<file path="config.mk">
export PLATFORM = asap7
export DESIGN_NAME = apb_axi_bridge
export DESIGN_NICKNAME = d
export VERILOG_FILES = /design/src/rtl/apb_axi_bridge.sv
export SDC_FILE = /design/constraint.sdc
export NUM_CORES = 1
export LEC_CHECK = 0
export BUFFER_PORTS_ARGS = -buffer_cell BUFx3_ASAP7_75t_R
export CORE_MARGIN = 1
export CORE_UTILIZATION = 54
export CORNER = TC
export CTS_CLUSTER_DIAMETER = 40
export CTS_CLUSTER_SIZE = 25
export DETAILED_ROUTE_END_ITERATION = 10
export PLACE_DENSITY = 0.88
export SYNTH_ARGS = -nofsm -noshare
export SYNTH_HDL_FRONTEND = slang
export SYNTH_SLANG_ARGS = --single-unit
</file>
<file path="constraint.sdc">
# times in ps, capacitances in fF
create_clock -name a_clk -period 800 [get_ports a_clk]
set_input_delay 0 -clock a_clk [delete_from_list [all_inputs] [get_ports a_clk]]
set_output_delay 0 -clock a_clk [all_outputs]
set_load 0.5 [all_outputs]
</file>
<file path="src/rtl/apb_axi_bridge.sv">
`default_nettype none
// ============================================================================
//  Module   : apb_axi_bridge
//  Purpose  : APB completer that forwards in-window transfers as single
//             AXI4-Lite reads/writes, stretching the APB access phase.
//  Revision : 1.0 - initial release
// ============================================================================
module apb_axi_bridge #(
    parameter logic [31:0] BaseAddr   = 32'h3000_1000,
    parameter logic [31:0] WindowSize = 32'h0000_0100
) (
    input  logic        a_clk,
    input  logic        a_reset_n,
    // APB completer
    input  logic        p_sel,
    input  logic        p_enable,
    input  logic        p_write,
    input  logic [31:0] p_addr,
    input  logic [31:0] p_wdata,
    output logic [31:0] p_rdata,
    output logic        p_ready,
    output logic        p_slverr,
    // AXI4-Lite manager
    output logic        aw_valid,
    input  logic        aw_ready,
    output logic [31:0] aw_addr,
    output logic        w_valid,
    input  logic        w_ready,
    output logic [31:0] w_data,
    input  logic        b_valid,
    output logic        b_ready,
    input  logic [1:0]  b_resp,
    output logic        ar_valid,
    input  logic        ar_ready,
    output logic [31:0] ar_addr,
    input  logic        r_valid,
    output logic        r_ready,
    input  logic [31:0] r_data,
    input  logic [1:0]  r_resp
);

    localparam logic [2:0] S_IDLE    = 3'd0;
    localparam logic [2:0] S_WR_REQ  = 3'd1;
    localparam logic [2:0] S_WR_RESP = 3'd2;
    localparam logic [2:0] S_RD_REQ  = 3'd3;
    localparam logic [2:0] S_RD_RESP = 3'd4;
    localparam logic [2:0] S_DONE    = 3'd5;
    localparam logic [2:0] S_ERR     = 3'd6;

    // 33-bit bounds so a window ending at the top of the map cannot wrap
    localparam logic [32:0] c_win_lo = {1'b0, BaseAddr};
    localparam logic [32:0] c_win_hi = {1'b0, BaseAddr} + {1'b0, WindowSize};

    logic [2:0]  r_state;
    logic        r_aw_valid, r_w_valid, r_aw_done, r_w_done;
    logic        r_b_ready, r_ar_valid, r_r_ready;
    logic        r_p_ready, r_p_slverr;
    logic [31:0] r_p_rdata, r_addr, r_wdata;

    logic [2:0]  w_state_nxt;
    logic        w_aw_valid_nxt, w_w_valid_nxt, w_aw_done_nxt, w_w_done_nxt;
    logic        w_b_ready_nxt, w_ar_valid_nxt, w_r_ready_nxt;
    logic        w_p_ready_nxt, w_p_slverr_nxt;
    logic [31:0] w_p_rdata_nxt, w_addr_nxt, w_wdata_nxt;

    logic w_setup, w_in_window, w_aw_hs, w_w_hs;
    logic w_unused;

    assign w_setup     = p_sel & ~p_enable;
    assign w_in_window = ({1'b0, p_addr} >= c_win_lo) && ({1'b0, p_addr} < c_win_hi);
    assign w_aw_hs     = r_aw_valid & aw_ready;
    assign w_w_hs      = r_w_valid & w_ready;
    // Only the error bit of the AXI response is meaningful to APB
    assign w_unused    = ^{b_resp[0], r_resp[0]};

    always_comb begin
        w_state_nxt    = r_state;
        w_aw_valid_nxt = r_aw_valid;
        w_w_valid_nxt  = r_w_valid;
        w_aw_done_nxt  = r_aw_done;
        w_w_done_nxt   = r_w_done;
        w_b_ready_nxt  = r_b_ready;
        w_ar_valid_nxt = r_ar_valid;
        w_r_ready_nxt  = r_r_ready;
        w_p_ready_nxt  = r_p_ready;
        w_p_slverr_nxt = r_p_slverr;
        w_p_rdata_nxt  = r_p_rdata;
        w_addr_nxt     = r_addr;
        w_wdata_nxt    = r_wdata;

        case (r_state)
            S_IDLE: begin
                if (w_setup) begin
                    w_addr_nxt    = p_addr;
                    w_wdata_nxt   = p_wdata;
                    w_aw_done_nxt = 1'b0;
                    w_w_done_nxt  = 1'b0;
                    if (!w_in_window) begin
                        w_state_nxt    = S_ERR;
                        w_p_ready_nxt  = 1'b1;
                        w_p_slverr_nxt = 1'b1;
                        w_p_rdata_nxt  = 32'h0;
                    end else if (p_write) begin
                        w_state_nxt    = S_WR_REQ;
                        w_aw_valid_nxt = 1'b1;
                        w_w_valid_nxt  = 1'b1;
                    end else begin
                        w_state_nxt    = S_RD_REQ;
                        w_ar_valid_nxt = 1'b1;
                    end
                end
            end
            S_WR_REQ: begin
                // AW and W may complete in either order or together
                w_aw_done_nxt = r_aw_done | w_aw_hs;
                w_w_done_nxt  = r_w_done | w_w_hs;
                if (w_aw_hs) w_aw_valid_nxt = 1'b0;
                if (w_w_hs)  w_w_valid_nxt  = 1'b0;
                if (w_aw_done_nxt && w_w_done_nxt) begin
                    w_state_nxt   = S_WR_RESP;
                    w_b_ready_nxt = 1'b1;
                end
            end
            S_WR_RESP: begin
                if (b_valid) begin
                    w_state_nxt    = S_DONE;
                    w_b_ready_nxt  = 1'b0;
                    w_p_ready_nxt  = 1'b1;
                    w_p_slverr_nxt = b_resp[1];
                    w_p_rdata_nxt  = 32'h0;
                end
            end
            S_RD_REQ: begin
                if (ar_ready) begin
                    w_state_nxt    = S_RD_RESP;
                    w_ar_valid_nxt = 1'b0;
                    w_r_ready_nxt  = 1'b1;
                end
            end
            S_RD_RESP: begin
                if (r_valid) begin
                    w_state_nxt    = S_DONE;
                    w_r_ready_nxt  = 1'b0;
                    w_p_ready_nxt  = 1'b1;
                    w_p_slverr_nxt = r_resp[1];
                    w_p_rdata_nxt  = r_data;
                end
            end
            S_DONE, S_ERR: begin
                w_state_nxt    = S_IDLE;
                w_p_ready_nxt  = 1'b0;
                w_p_slverr_nxt = 1'b0;
            end
            default: begin
                w_state_nxt    = S_IDLE;
                w_aw_valid_nxt = 1'b0;
                w_w_valid_nxt  = 1'b0;
                w_b_ready_nxt  = 1'b0;
                w_ar_valid_nxt = 1'b0;
                w_r_ready_nxt  = 1'b0;
                w_p_ready_nxt  = 1'b0;
                w_p_slverr_nxt = 1'b0;
            end
        endcase
    end

    always_ff @(posedge a_clk) begin
        if (!a_reset_n) begin
            r_state    <= S_IDLE;
            r_aw_valid <= 1'b0;
            r_w_valid  <= 1'b0;
            r_aw_done  <= 1'b0;
            r_w_done   <= 1'b0;
            r_b_ready  <= 1'b0;
            r_ar_valid <= 1'b0;
            r_r_ready  <= 1'b0;
            r_p_ready  <= 1'b0;
            r_p_slverr <= 1'b0;
            r_p_rdata  <= 32'h0;
            r_addr     <= 32'h0;
            r_wdata    <= 32'h0;
        end else begin
            r_state    <= w_state_nxt;
            r_aw_valid <= w_aw_valid_nxt;
            r_w_valid  <= w_w_valid_nxt;
            r_aw_done  <= w_aw_done_nxt;
            r_w_done   <= w_w_done_nxt;
            r_b_ready  <= w_b_ready_nxt;
            r_ar_valid <= w_ar_valid_nxt;
            r_r_ready  <= w_r_ready_nxt;
            r_p_ready  <= w_p_ready_nxt;
            r_p_slverr <= w_p_slverr_nxt;
            r_p_rdata  <= w_p_rdata_nxt;
            r_addr     <= w_addr_nxt;
            r_wdata    <= w_wdata_nxt;
        end
    end

    assign p_rdata  = r_p_rdata;
    assign p_ready  = r_p_ready;
    assign p_slverr = r_p_slverr;
    assign aw_valid = r_aw_valid;
    assign aw_addr  = r_addr;
    assign w_valid  = r_w_valid;
    assign w_data   = r_wdata;
    assign b_ready  = r_b_ready;
    assign ar_valid = r_ar_valid;
    assign ar_addr  = r_addr;
    assign r_ready  = r_r_ready;

endmodule
`default_nettype wire

</file>
==> reports/summary.txt, run 1 <==
ys async rst share -> 0%
first-pass GRT wire length -> 3390 um
PnR worst setup slack -> 295 ps
Rows -> 43
HP Class -> in -> reg
Slew Limit Fails -> 0
Clock Path Buffers -> 2
CP max-delay cell -> DFFHQNx1
Max stage delay on crit path -> 105 ps
leading area contributor after synthesis -> DFFHQNx1
wire per inst -> 2.14 um
fill count -> 492
# setup viols final -> 0
die width -> 13.8 um
area of the mapped netlist -> 75.4 um2
post-synth top area share -> 41.8%
multi-input logic area -> 32.3 um2
Placer Congestion -> 0.584
root buf cell -> BUFx4
number of distinct library cells after synthesis -> 28
Antenna Cells -> 0
critical path type -> reg -> reg
Post-Route Setup TNS -> 0 ps
maxcap violations -> 0
top-count cell post-synth -> INVx1
WP data arrival -> 570 ps
via count -> 7831
Syn Nets -> 710
routed vias/inst -> 6.71
top post-synthesis cells by count -> 112 x INVx1, 108 x DFFHQNx1, 77 x AO21x1
Setup crit end kind -> flip-flop
RSZ-0062 raised after global routing -> false
half-perimeter wire length after placement -> 1340 um
synthesis-stage register bit count -> 108
yosys warns -> 1
Post-layout nets -> 1186
r2r startpoint -> r_state[1]
Post-synth top flop -> DFFHQNx1
# IOs -> 245
worst slew pin tran -> 251 ps
status -> complete, no violations
M4 wire len -> 316 um
Num CTS Buffers -> 9
max frequency -> 1.98 GHz
buffers added on ports -> 242
leakage -> 123 nW
share of cells above drive strength 1 -> 65.2%
Layout Skew -> 4.38 ps
start point of the critical path -> r_state[1]
HP Start -> p_write
largest net degree at the start of global routing -> 81
dominant cells by area after synthesis -> DFFHQNx1 42%, OA211x2 11%, AO21x1 8.9%, AOI211x1 7.4%, BUFx2 7.1%
TritonCTS clock tree -> built
CP startpoint kind -> flip-flop
Post-Syn Instances -> 600
vias in the first global route -> 6999
M3 routed WL -> 1300 um
Layout Area Growth over Synthesis -> 55.3%
Pre-antenna DRT Iters -> 4
Clock transition at path regs -> 31 ps
post-layout util -> 85.7%
grt ovf -> 0
Starting Density -> 55.2%
WL M2 -> 725 um
CP required -> 865 ps
die area -> 191 um2
Final min period -> 505 ps
H-Tree Level Count -> 3
routed wire length -> 2500 um
Cells after DPL -> 851
drt initial violations -> 145
flip-flop and latch area -> 31.5 um2
fin cells -> 1167
Num Clock Sinks -> 108
DRC Markers -> 0
most frequent CP cell -> BUFx3
Fin. Hold Viols -> 0
crit-path cells -> AND3x1 -> BUFx3 -> NAND2x1 -> BUFx3 -> OA211x2 -> BUFx2
pre-CTS WS -> 332 ps
largest vdd supply drop -> 3.19 mV
period utilization -> 63.1%
power density cells -> 5660 mW/mm2
post-cts resize count -> 0
all-layer global routing usage -> 13.7%
register area share after synthesis -> 41.8%
worst hold slack -> 2.49 ps
Worst-Skew Late Latency -> 67 ps
Post-DRT Antenna Nets -> 0
die height -> 13.8 um
Slew headroom -> 21.5%
core area -> 137 um2
syn avg cell area -> 0.126 um2
CP max FO -> 66
==> cells by family (layout without fill, tap and decap cells) <==
kind of cell,count (synthesis),count (layout),share of synthesized area [%]
compound gates,222,222,33.2
flops,108,108,41.8
simple gates,76,76,9.59
buf+inv,194,675,15.4
==> state kept, by name, summed over array words and instances, names as in the netlist <==
register and cells:
ar_addr 32, ar_valid 1, aw_valid 1, b_ready 1
p_rdata 32, p_ready 1, p_slverr 1, r_aw_done 1
r_ready 1, r_state 3, r_w_done 1, w_data 32
w_valid 1
==> layer usage <==
metal / vias to the layer above / part of all wire, % / track usage (%)
M1: 2941 / - / -
M2: 4018 / 29 / 25.9
M3: 715 / 52 / 28.1
M4: 157 / 13 / 6.16
M5: 0 / 6.3 / 6.69
M6: 0 / 0 / 0
M7: - / 0 / 0
==> worst max-delay path: cells and delay by family, from the launching register on <==
family | cells | cell delay (ps)
AND/OR/NAND/NOR | 2 | 138
buffers and inverters | 3 | 171
AO/OA/AOI/OAI | 1 | 55
flip-flops | 1 | 105
==> cell usage in the layout (no fill, tap or decap), drive strengths merged <==
cell and count:
BUF 563, INV 112, DFFHQN 108, AO21 107, OA211 68, AND2 40
AOI211 32, OR4 8, NAND2 7, AND4 5, AND3 5, OAI21 5
AO32 4, NOR2 3, OR5 3, OA21 3, NAND3 2, AOI21 2
OR3 1, NOR3 1, AO33 1, AND5 1
==> where the power goes <==
part	total, mW	internal, mW	leakage, nW	switching, mW
sequential	0.233	0.215	24.0	0.0178
clock	0.112	0.0584	3.29	0.0534
combinational	0.318	0.167	95.7	0.151
==> repair_timing <==
item | 4_1_cts | 5_1_grt
hold buffers | 174 | 126
setup buffers | 0 | 0
endpoints found under the hold margin | 106 | 48
==> final timing paths <==
path,depth (start not counted),slack [ps],to
max reg2reg,6,295,w_data[8]
min,5,2,ar_valid
min reg2reg,2,71,p_rdata[4]
max,6,295,w_data[8]
==> through the flow <==
step / power, mW / area, um2
finish: 0.663 / 117
detailed placement: 0.505 / 92.8
floorplan: 0.454 / 75.4
global placement: 0.500 / 92.8
CTS: 0.635 / 108
global route: 0.680 / 117
==> layout make-up <==
class	instances	area share, %
Multi-Input combinational cell	298	27.6
Inverter	112	4.18
Tap cell	86	2.14
Timing Repair Buffer	547	37.1
Clock buffer	16	2.07
Sequential cell	108	26.9
No activity file was read; power rests on OpenSTA's default activity.
==> inputs of run 2 (changes only) <==
--- a/config.mk
+++ b/config.mk
@@ -7,12 +7,12 @@
 export LEC_CHECK = 0
 export BUFFER_PORTS_ARGS = -buffer_cell BUFx3_ASAP7_75t_R
 export CORE_MARGIN = 1
-export CORE_UTILIZATION = 54
+export CORE_UTILIZATION = 50
 export CORNER = TC
 export CTS_CLUSTER_DIAMETER = 40
 export CTS_CLUSTER_SIZE = 25
 export DETAILED_ROUTE_END_ITERATION = 10
-export PLACE_DENSITY = 0.88
+export PLACE_DENSITY = 0.82
 export SYNTH_ARGS = -nofsm -noshare
 export SYNTH_HDL_FRONTEND = slang
 export SYNTH_SLANG_ARGS = --single-unit
==> constraint.sdc (replaced) <==
# times in ps, capacitances in fF
create_clock -name a_clk -period 510 [get_ports a_clk]
set_input_delay 0 -clock a_clk [delete_from_list [all_inputs] [get_ports a_clk]]
set_output_delay 0 -clock a_clk [all_outputs]
set_load 0.5 [all_outputs]
==> run 2 against run 1 <==
Net effect:
- worst setup slack worse by 170 ps
- maximum frequency grew 32%
- final cell count down 1.0%
- first-iteration DRC count is 19% lower
- final area shrank 1.4%
- worst hold slack better by 1.1 ps
- register-to-register slack got worse by 170 ps
- critical path depth decreased by 1
- wire length shrank 11%
- highest routed layer unchanged
==> reports/summary.txt, run 2 (synthesis results as in run 1) <==
grt ovf -> 0
via count -> 7593
worst slew pin tran -> 234 ps
Starting Density -> 50.9%
share of cells above drive strength 1 -> 64.7%
WP data arrival -> 438 ps
RSZ-0062 raised after global routing -> false
status -> complete, no violations
# IOs -> 245
Num Clock Sinks -> 108
Worst R2R Path Depth -> 5
largest net degree at the start of global routing -> 81
largest vdd supply drop -> 4.38 mV
Post-CTS Setup Bufs -> 0
all-layer global routing usage -> 12.0%
HP Class -> in -> reg
DRC Markers -> 0
# setup viols final -> 0
power density cells -> 8610 mW/mm2
Placer Congestion -> 0.579
Layout Skew -> 4.00 ps
r2r startpoint -> r_state[1]
vias in the first global route -> 6854
most common cell after layout, fill and taps aside -> BUFx2
leakage -> 120 nW
CP startpoint kind -> flip-flop
max frequency -> 2.62 GHz
Slew Limit Fails -> 0
routed wire length -> 2230 um
die area -> 204 um2
TritonCTS clock tree -> built
commonest cells after routing, fill and taps aside -> 283 x BUFx2, 250 x BUFx3, 112 x INVx1
PnR worst setup slack -> 128 ps
Antenna Cells -> 0
post-cts resize count -> 0
Clock transition at path regs -> 30 ps
root buf cell -> BUFx4
WL M2 -> 743 um
Pre-antenna DRT Iters -> 4
Clock Path Buffers -> 2
Worst setup endpoint -> w_data[31]
Post-Route Setup TNS -> 0 ps
Reg2Reg Setup Slack -> 128 ps
Post-DRT Antenna Nets -> 0
Fin. Hold Viols -> 0
Slew headroom -> 27.0%
Rows -> 45
Worst-Skew Late Latency -> 66 ps
start point of the critical path -> r_state[1]
critical path type -> reg -> reg
reg-to-reg critical path endpoint -> w_data[31]
drt initial violations -> 117
M3 routed WL -> 1130 um
CP required -> 566 ps
Setup crit end kind -> flip-flop
routed vias/inst -> 6.57
half-perimeter wire length after placement -> 1300 um
Layout Area Growth over Synthesis -> 53.1%
CP max FO -> 34
period utilization -> 74.9%
H-Tree Level Count -> 3
wire per inst -> 1.93 um
pre-CTS WS -> 156 ps
first-pass GRT wire length -> 3240 um
Final min period -> 382 ps
Num CTS Buffers -> 9
Post-layout nets -> 1170
buffers added on ports -> 242
die width -> 14.3 um
die height -> 14.3 um
core area -> 148 um2
worst hold slack -> 3.61 ps
M4 wire len -> 240 um
maxcap violations -> 0
[run 2: changes by cell type in the layout (fill, tap and decap cells not counted), sizes merged]
cell,before,now
BUF,563,545
INV,112,114
[run 2: power breakdown]
part           internal, mW  leakage (nW)  switching, mW
Combinational         0.260          93.7          0.228
Sequential            0.338          24.0         0.0271
Clock                0.0579          2.17         0.0830
Total                 0.656           120          0.338
[run 2: worst min path at each step]
stage | start | end | slack (ps) | cells past startpoint
after detailed placement | p_wdata[0] | w_data[0] | 35 | 2
final | p_write | ar_valid | 4 | 5
after global placement | p_addr[7] | ar_addr[7] | 34 | 2
after CTS | p_addr[17] | ar_addr[17] | -40 | 2
after floorplan | p_wdata[0] | w_data[0] | 19 | 1
after global routing | r_data[23] | p_rdata[23] | -0.5 | 5
[run 2: per-layer routing]
metal / track usage [%] / up-vias / part of all wire, %
M1: - / 2909 / -
M2: 24.2 / 3963 / 33
M3: 24.4 / 583 / 51
M4: 4.84 / 138 / 11
M5: 4.82 / 0 / 4.9
M6: 0 / 0 / 0
M7: 0 / - / 0
[run 2: critical path, stage by stage (launching register included)]
cell	delay [ps]
DFFHQNx1	100
AND3x1	38
NAND2x1	103
BUFx3	64
OA211x2	36
BUFx2	21
[run 2: repair_timing]
action | CTS | global route
hold buffers | 177 | 104
endpoints found under the hold margin | 106 | 47
endpoints found under the setup margin | 0 | 0
[run 2: area by class of cell]
cell class              count  area, um2
clock buffers              14       1.59
clock inverters             2      0.175
fillers                   620       32.8
inverters                 112       4.90
multi-input cells         298       32.3
flip-flops and latches    108       31.5
well taps                  90       2.62
repair buffers            531       42.4
[run 2: metrics by stage]
step	std cells	utilization [%]	power, mW	instance area [um2]
final	1155	77.8	0.994	115
after global routing	1155	77.8	1.02	115
after CTS	1051	72.7	0.966	108
after detailed placement	858	62.8	0.794	93.2
after global placement	858	62.8	0.788	93.2
after floorplan	600	-	0.713	75.4
==> inputs of run 3 (changes only) <==
--- a/config.mk
+++ b/config.mk
@@ -7,12 +7,12 @@
 export LEC_CHECK = 0
 export BUFFER_PORTS_ARGS = -buffer_cell BUFx3_ASAP7_75t_R
 export CORE_MARGIN = 1
-export CORE_UTILIZATION = 50
+export CORE_UTILIZATION = 45
 export CORNER = TC
 export CTS_CLUSTER_DIAMETER = 40
 export CTS_CLUSTER_SIZE = 25
 export DETAILED_ROUTE_END_ITERATION = 10
-export PLACE_DENSITY = 0.82
+export PLACE_DENSITY = 0.78
 export SYNTH_ARGS = -nofsm -noshare
 export SYNTH_HDL_FRONTEND = slang
 export SYNTH_SLANG_ARGS = --single-unit
==> constraint.sdc (replaced) <==
# times in ps, capacitances in fF
create_clock -name a_clk -period 320 [get_ports a_clk]
set_input_delay 0 -clock a_clk [delete_from_list [all_inputs] [get_ports a_clk]]
set_output_delay 0 -clock a_clk [all_outputs]
set_load 0.5 [all_outputs]
==> run 3 against run 2 <==
Net effect:
- worst hold slack gained 1.2 ps
- final cell count grew 1.4%
- total power grew 61%
- critical path type unchanged
- largest power group unchanged
==> reports/summary.txt, run 3 (synthesis results as in run 1) <==
status -> complete, no violations
max frequency -> 3.31 GHz
worst slew pin tran -> 131 ps
buffers added on ports -> 242
die width -> 14.9 um
Clock Path Buffers -> 2
Clock transition at path regs -> 30 ps
root buf cell -> BUFx4
CP delay by family, top -> buffers and inverters
Post-layout nets -> 1182
power density cells -> 13700 mW/mm2
core area -> 164 um2
Num CTS Buffers -> 9
Placer Congestion -> 0.577
Final min period -> 302 ps
post-cts resize count -> 0
fin cells -> 1171
crit-path cells -> BUFx3 -> INVx1 -> OR4x1 -> AND4x1 -> BUFx6f -> AOI211x1 -> AO21x2
leakage -> 122 nW
grt ovf -> 0
Slew Limit Fails -> 0
largest net degree at the start of global routing -> 61
HP Class -> in -> reg
sum of buffers and inverters on the critical path -> 3
# IOs -> 245
fill count -> 719
Post-Route Setup TNS -> 0 ps
DRC Markers -> 0
Worst R2R Path Depth -> 7
die height -> 14.9 um
CP max-delay cell -> DFFHQNx1
CP required -> 383 ps
Post-DRT Antenna Nets -> 0
via count -> 7560
Starting Density -> 46.0%
Layout Area Growth over Synthesis -> 54.8%
Max stage delay on crit path -> 74 ps
Slew headroom -> 59.1%
WP data arrival -> 366 ps
Cells after DPL -> 870
Rows -> 47
maxcap violations -> 0
Hold Crit Depth -> 5
Pre-antenna DRT Iters -> 4
Worst-Skew Late Latency -> 66 ps
half-perimeter wire length after placement -> 1410 um
all-layer global routing usage -> 11.1%
Setup crit end kind -> flip-flop
Num Clock Sinks -> 108
# setup viols final -> 0
NetSw -> 0.546 mW
vias in the first global route -> 6838
critical path type -> reg -> reg
drt initial violations -> 170
Int Pwr -> 1.05 mW
Levels on crit path -> 7
wire per inst -> 1.94 um
Sequential Power Share -> 36.1%
most common cell after layout, fill and taps aside -> BUFx2
combinational share of power -> 50.5%
Reg2Reg Setup Slack -> 18 ps
CP max FO -> 27
Fin. Hold Viols -> 0
first-pass GRT wire length -> 3300 um
routed wire length -> 2270 um
TritonCTS clock tree -> built
share of cells above drive strength 1 -> 65.1%
commonest cells after routing, fill and taps aside -> 288 x BUFx2, 253 x BUFx3, 112 x INVx1
routed vias/inst -> 6.46
clock share of power -> 13.5%
CP startpoint kind -> flip-flop
H-Tree Level Count -> 3
RSZ-0062 raised after global routing -> false
Layout Skew -> 4.27 ps
Antenna Cells -> 0
switching share of power -> 34.2%
largest vdd supply drop -> 5.04 mV
period utilization -> 94.5%
die area -> 223 um2
-- run 3: path summary, 6_finish.rpt --
check / from / endpoint
min: r_data[7] / p_rdata[7]
min reg2reg: aw_valid / aw_valid
max: r_state[1] / p_rdata[16]
max reg2reg: r_state[1] / p_rdata[16]
-- run 3: worst register-to-register path: stages, from the launching register on --
cell	delay [ps]
DFFHQNx1	74
BUFx3	35
INVx1	21
OR4x1	27
AND4x1	45
BUFx6f	37
AOI211x1	32
AO21x2	29
-- run 3: power by group through the flow --
stage,Combinational (mW),Sequential [mW],Clock (mW)
after floorplan,0.552,0.584,0
after global placement,0.686,0.593,0
after detailed placement,0.696,0.595,0
after CTS,0.768,0.576,0.215
after global routing,0.839,0.580,0.228
final,0.806,0.576,0.215
-- run 3: cell type report --
class	count	area [um2]	area share (%)
clock buffers	14	1.46	1.25
inverters	112	4.90	4.20
repair buffers	543	43.6	37.4
multi-input cells	298	32.3	27.7
flip-flops and latches	108	31.5	27.0
clock inverters	2	0.204	0.175
well taps	94	2.74	2.35
-- run 3: repair_timing --
item | CTS | global route
setup buffers | 0 | 0
hold buffers | 180 | 105
endpoints found under the hold margin | 106 | 46
-- run 3: per-stage QoR --
stage	setup WS [ps]	area [um2]	utilization [%]	hold slack, ps	total power [mW]
final	17.6	117	71.3	4.84	1.60
after global routing	4.00	117	71.3	0.349	1.65
after CTS	21.4	109	66.6	-40.6	1.56
after detailed placement	24.8	94.3	57.6	34.5	1.29
after global placement	34.6	94.3	57.6	34.4	1.28
after floorplan	37.9	75.4	-	19.4	1.14
-- run 3: layer usage --
metal	global-route usage (%)	wire length, um	up-vias
M1	-	-	2933
M2	22.3	730	3877
M3	22.8	1150	618
M4	4.93	265	132
M5	4.29	121	0
M6	0	0	0
M7	0	0	-
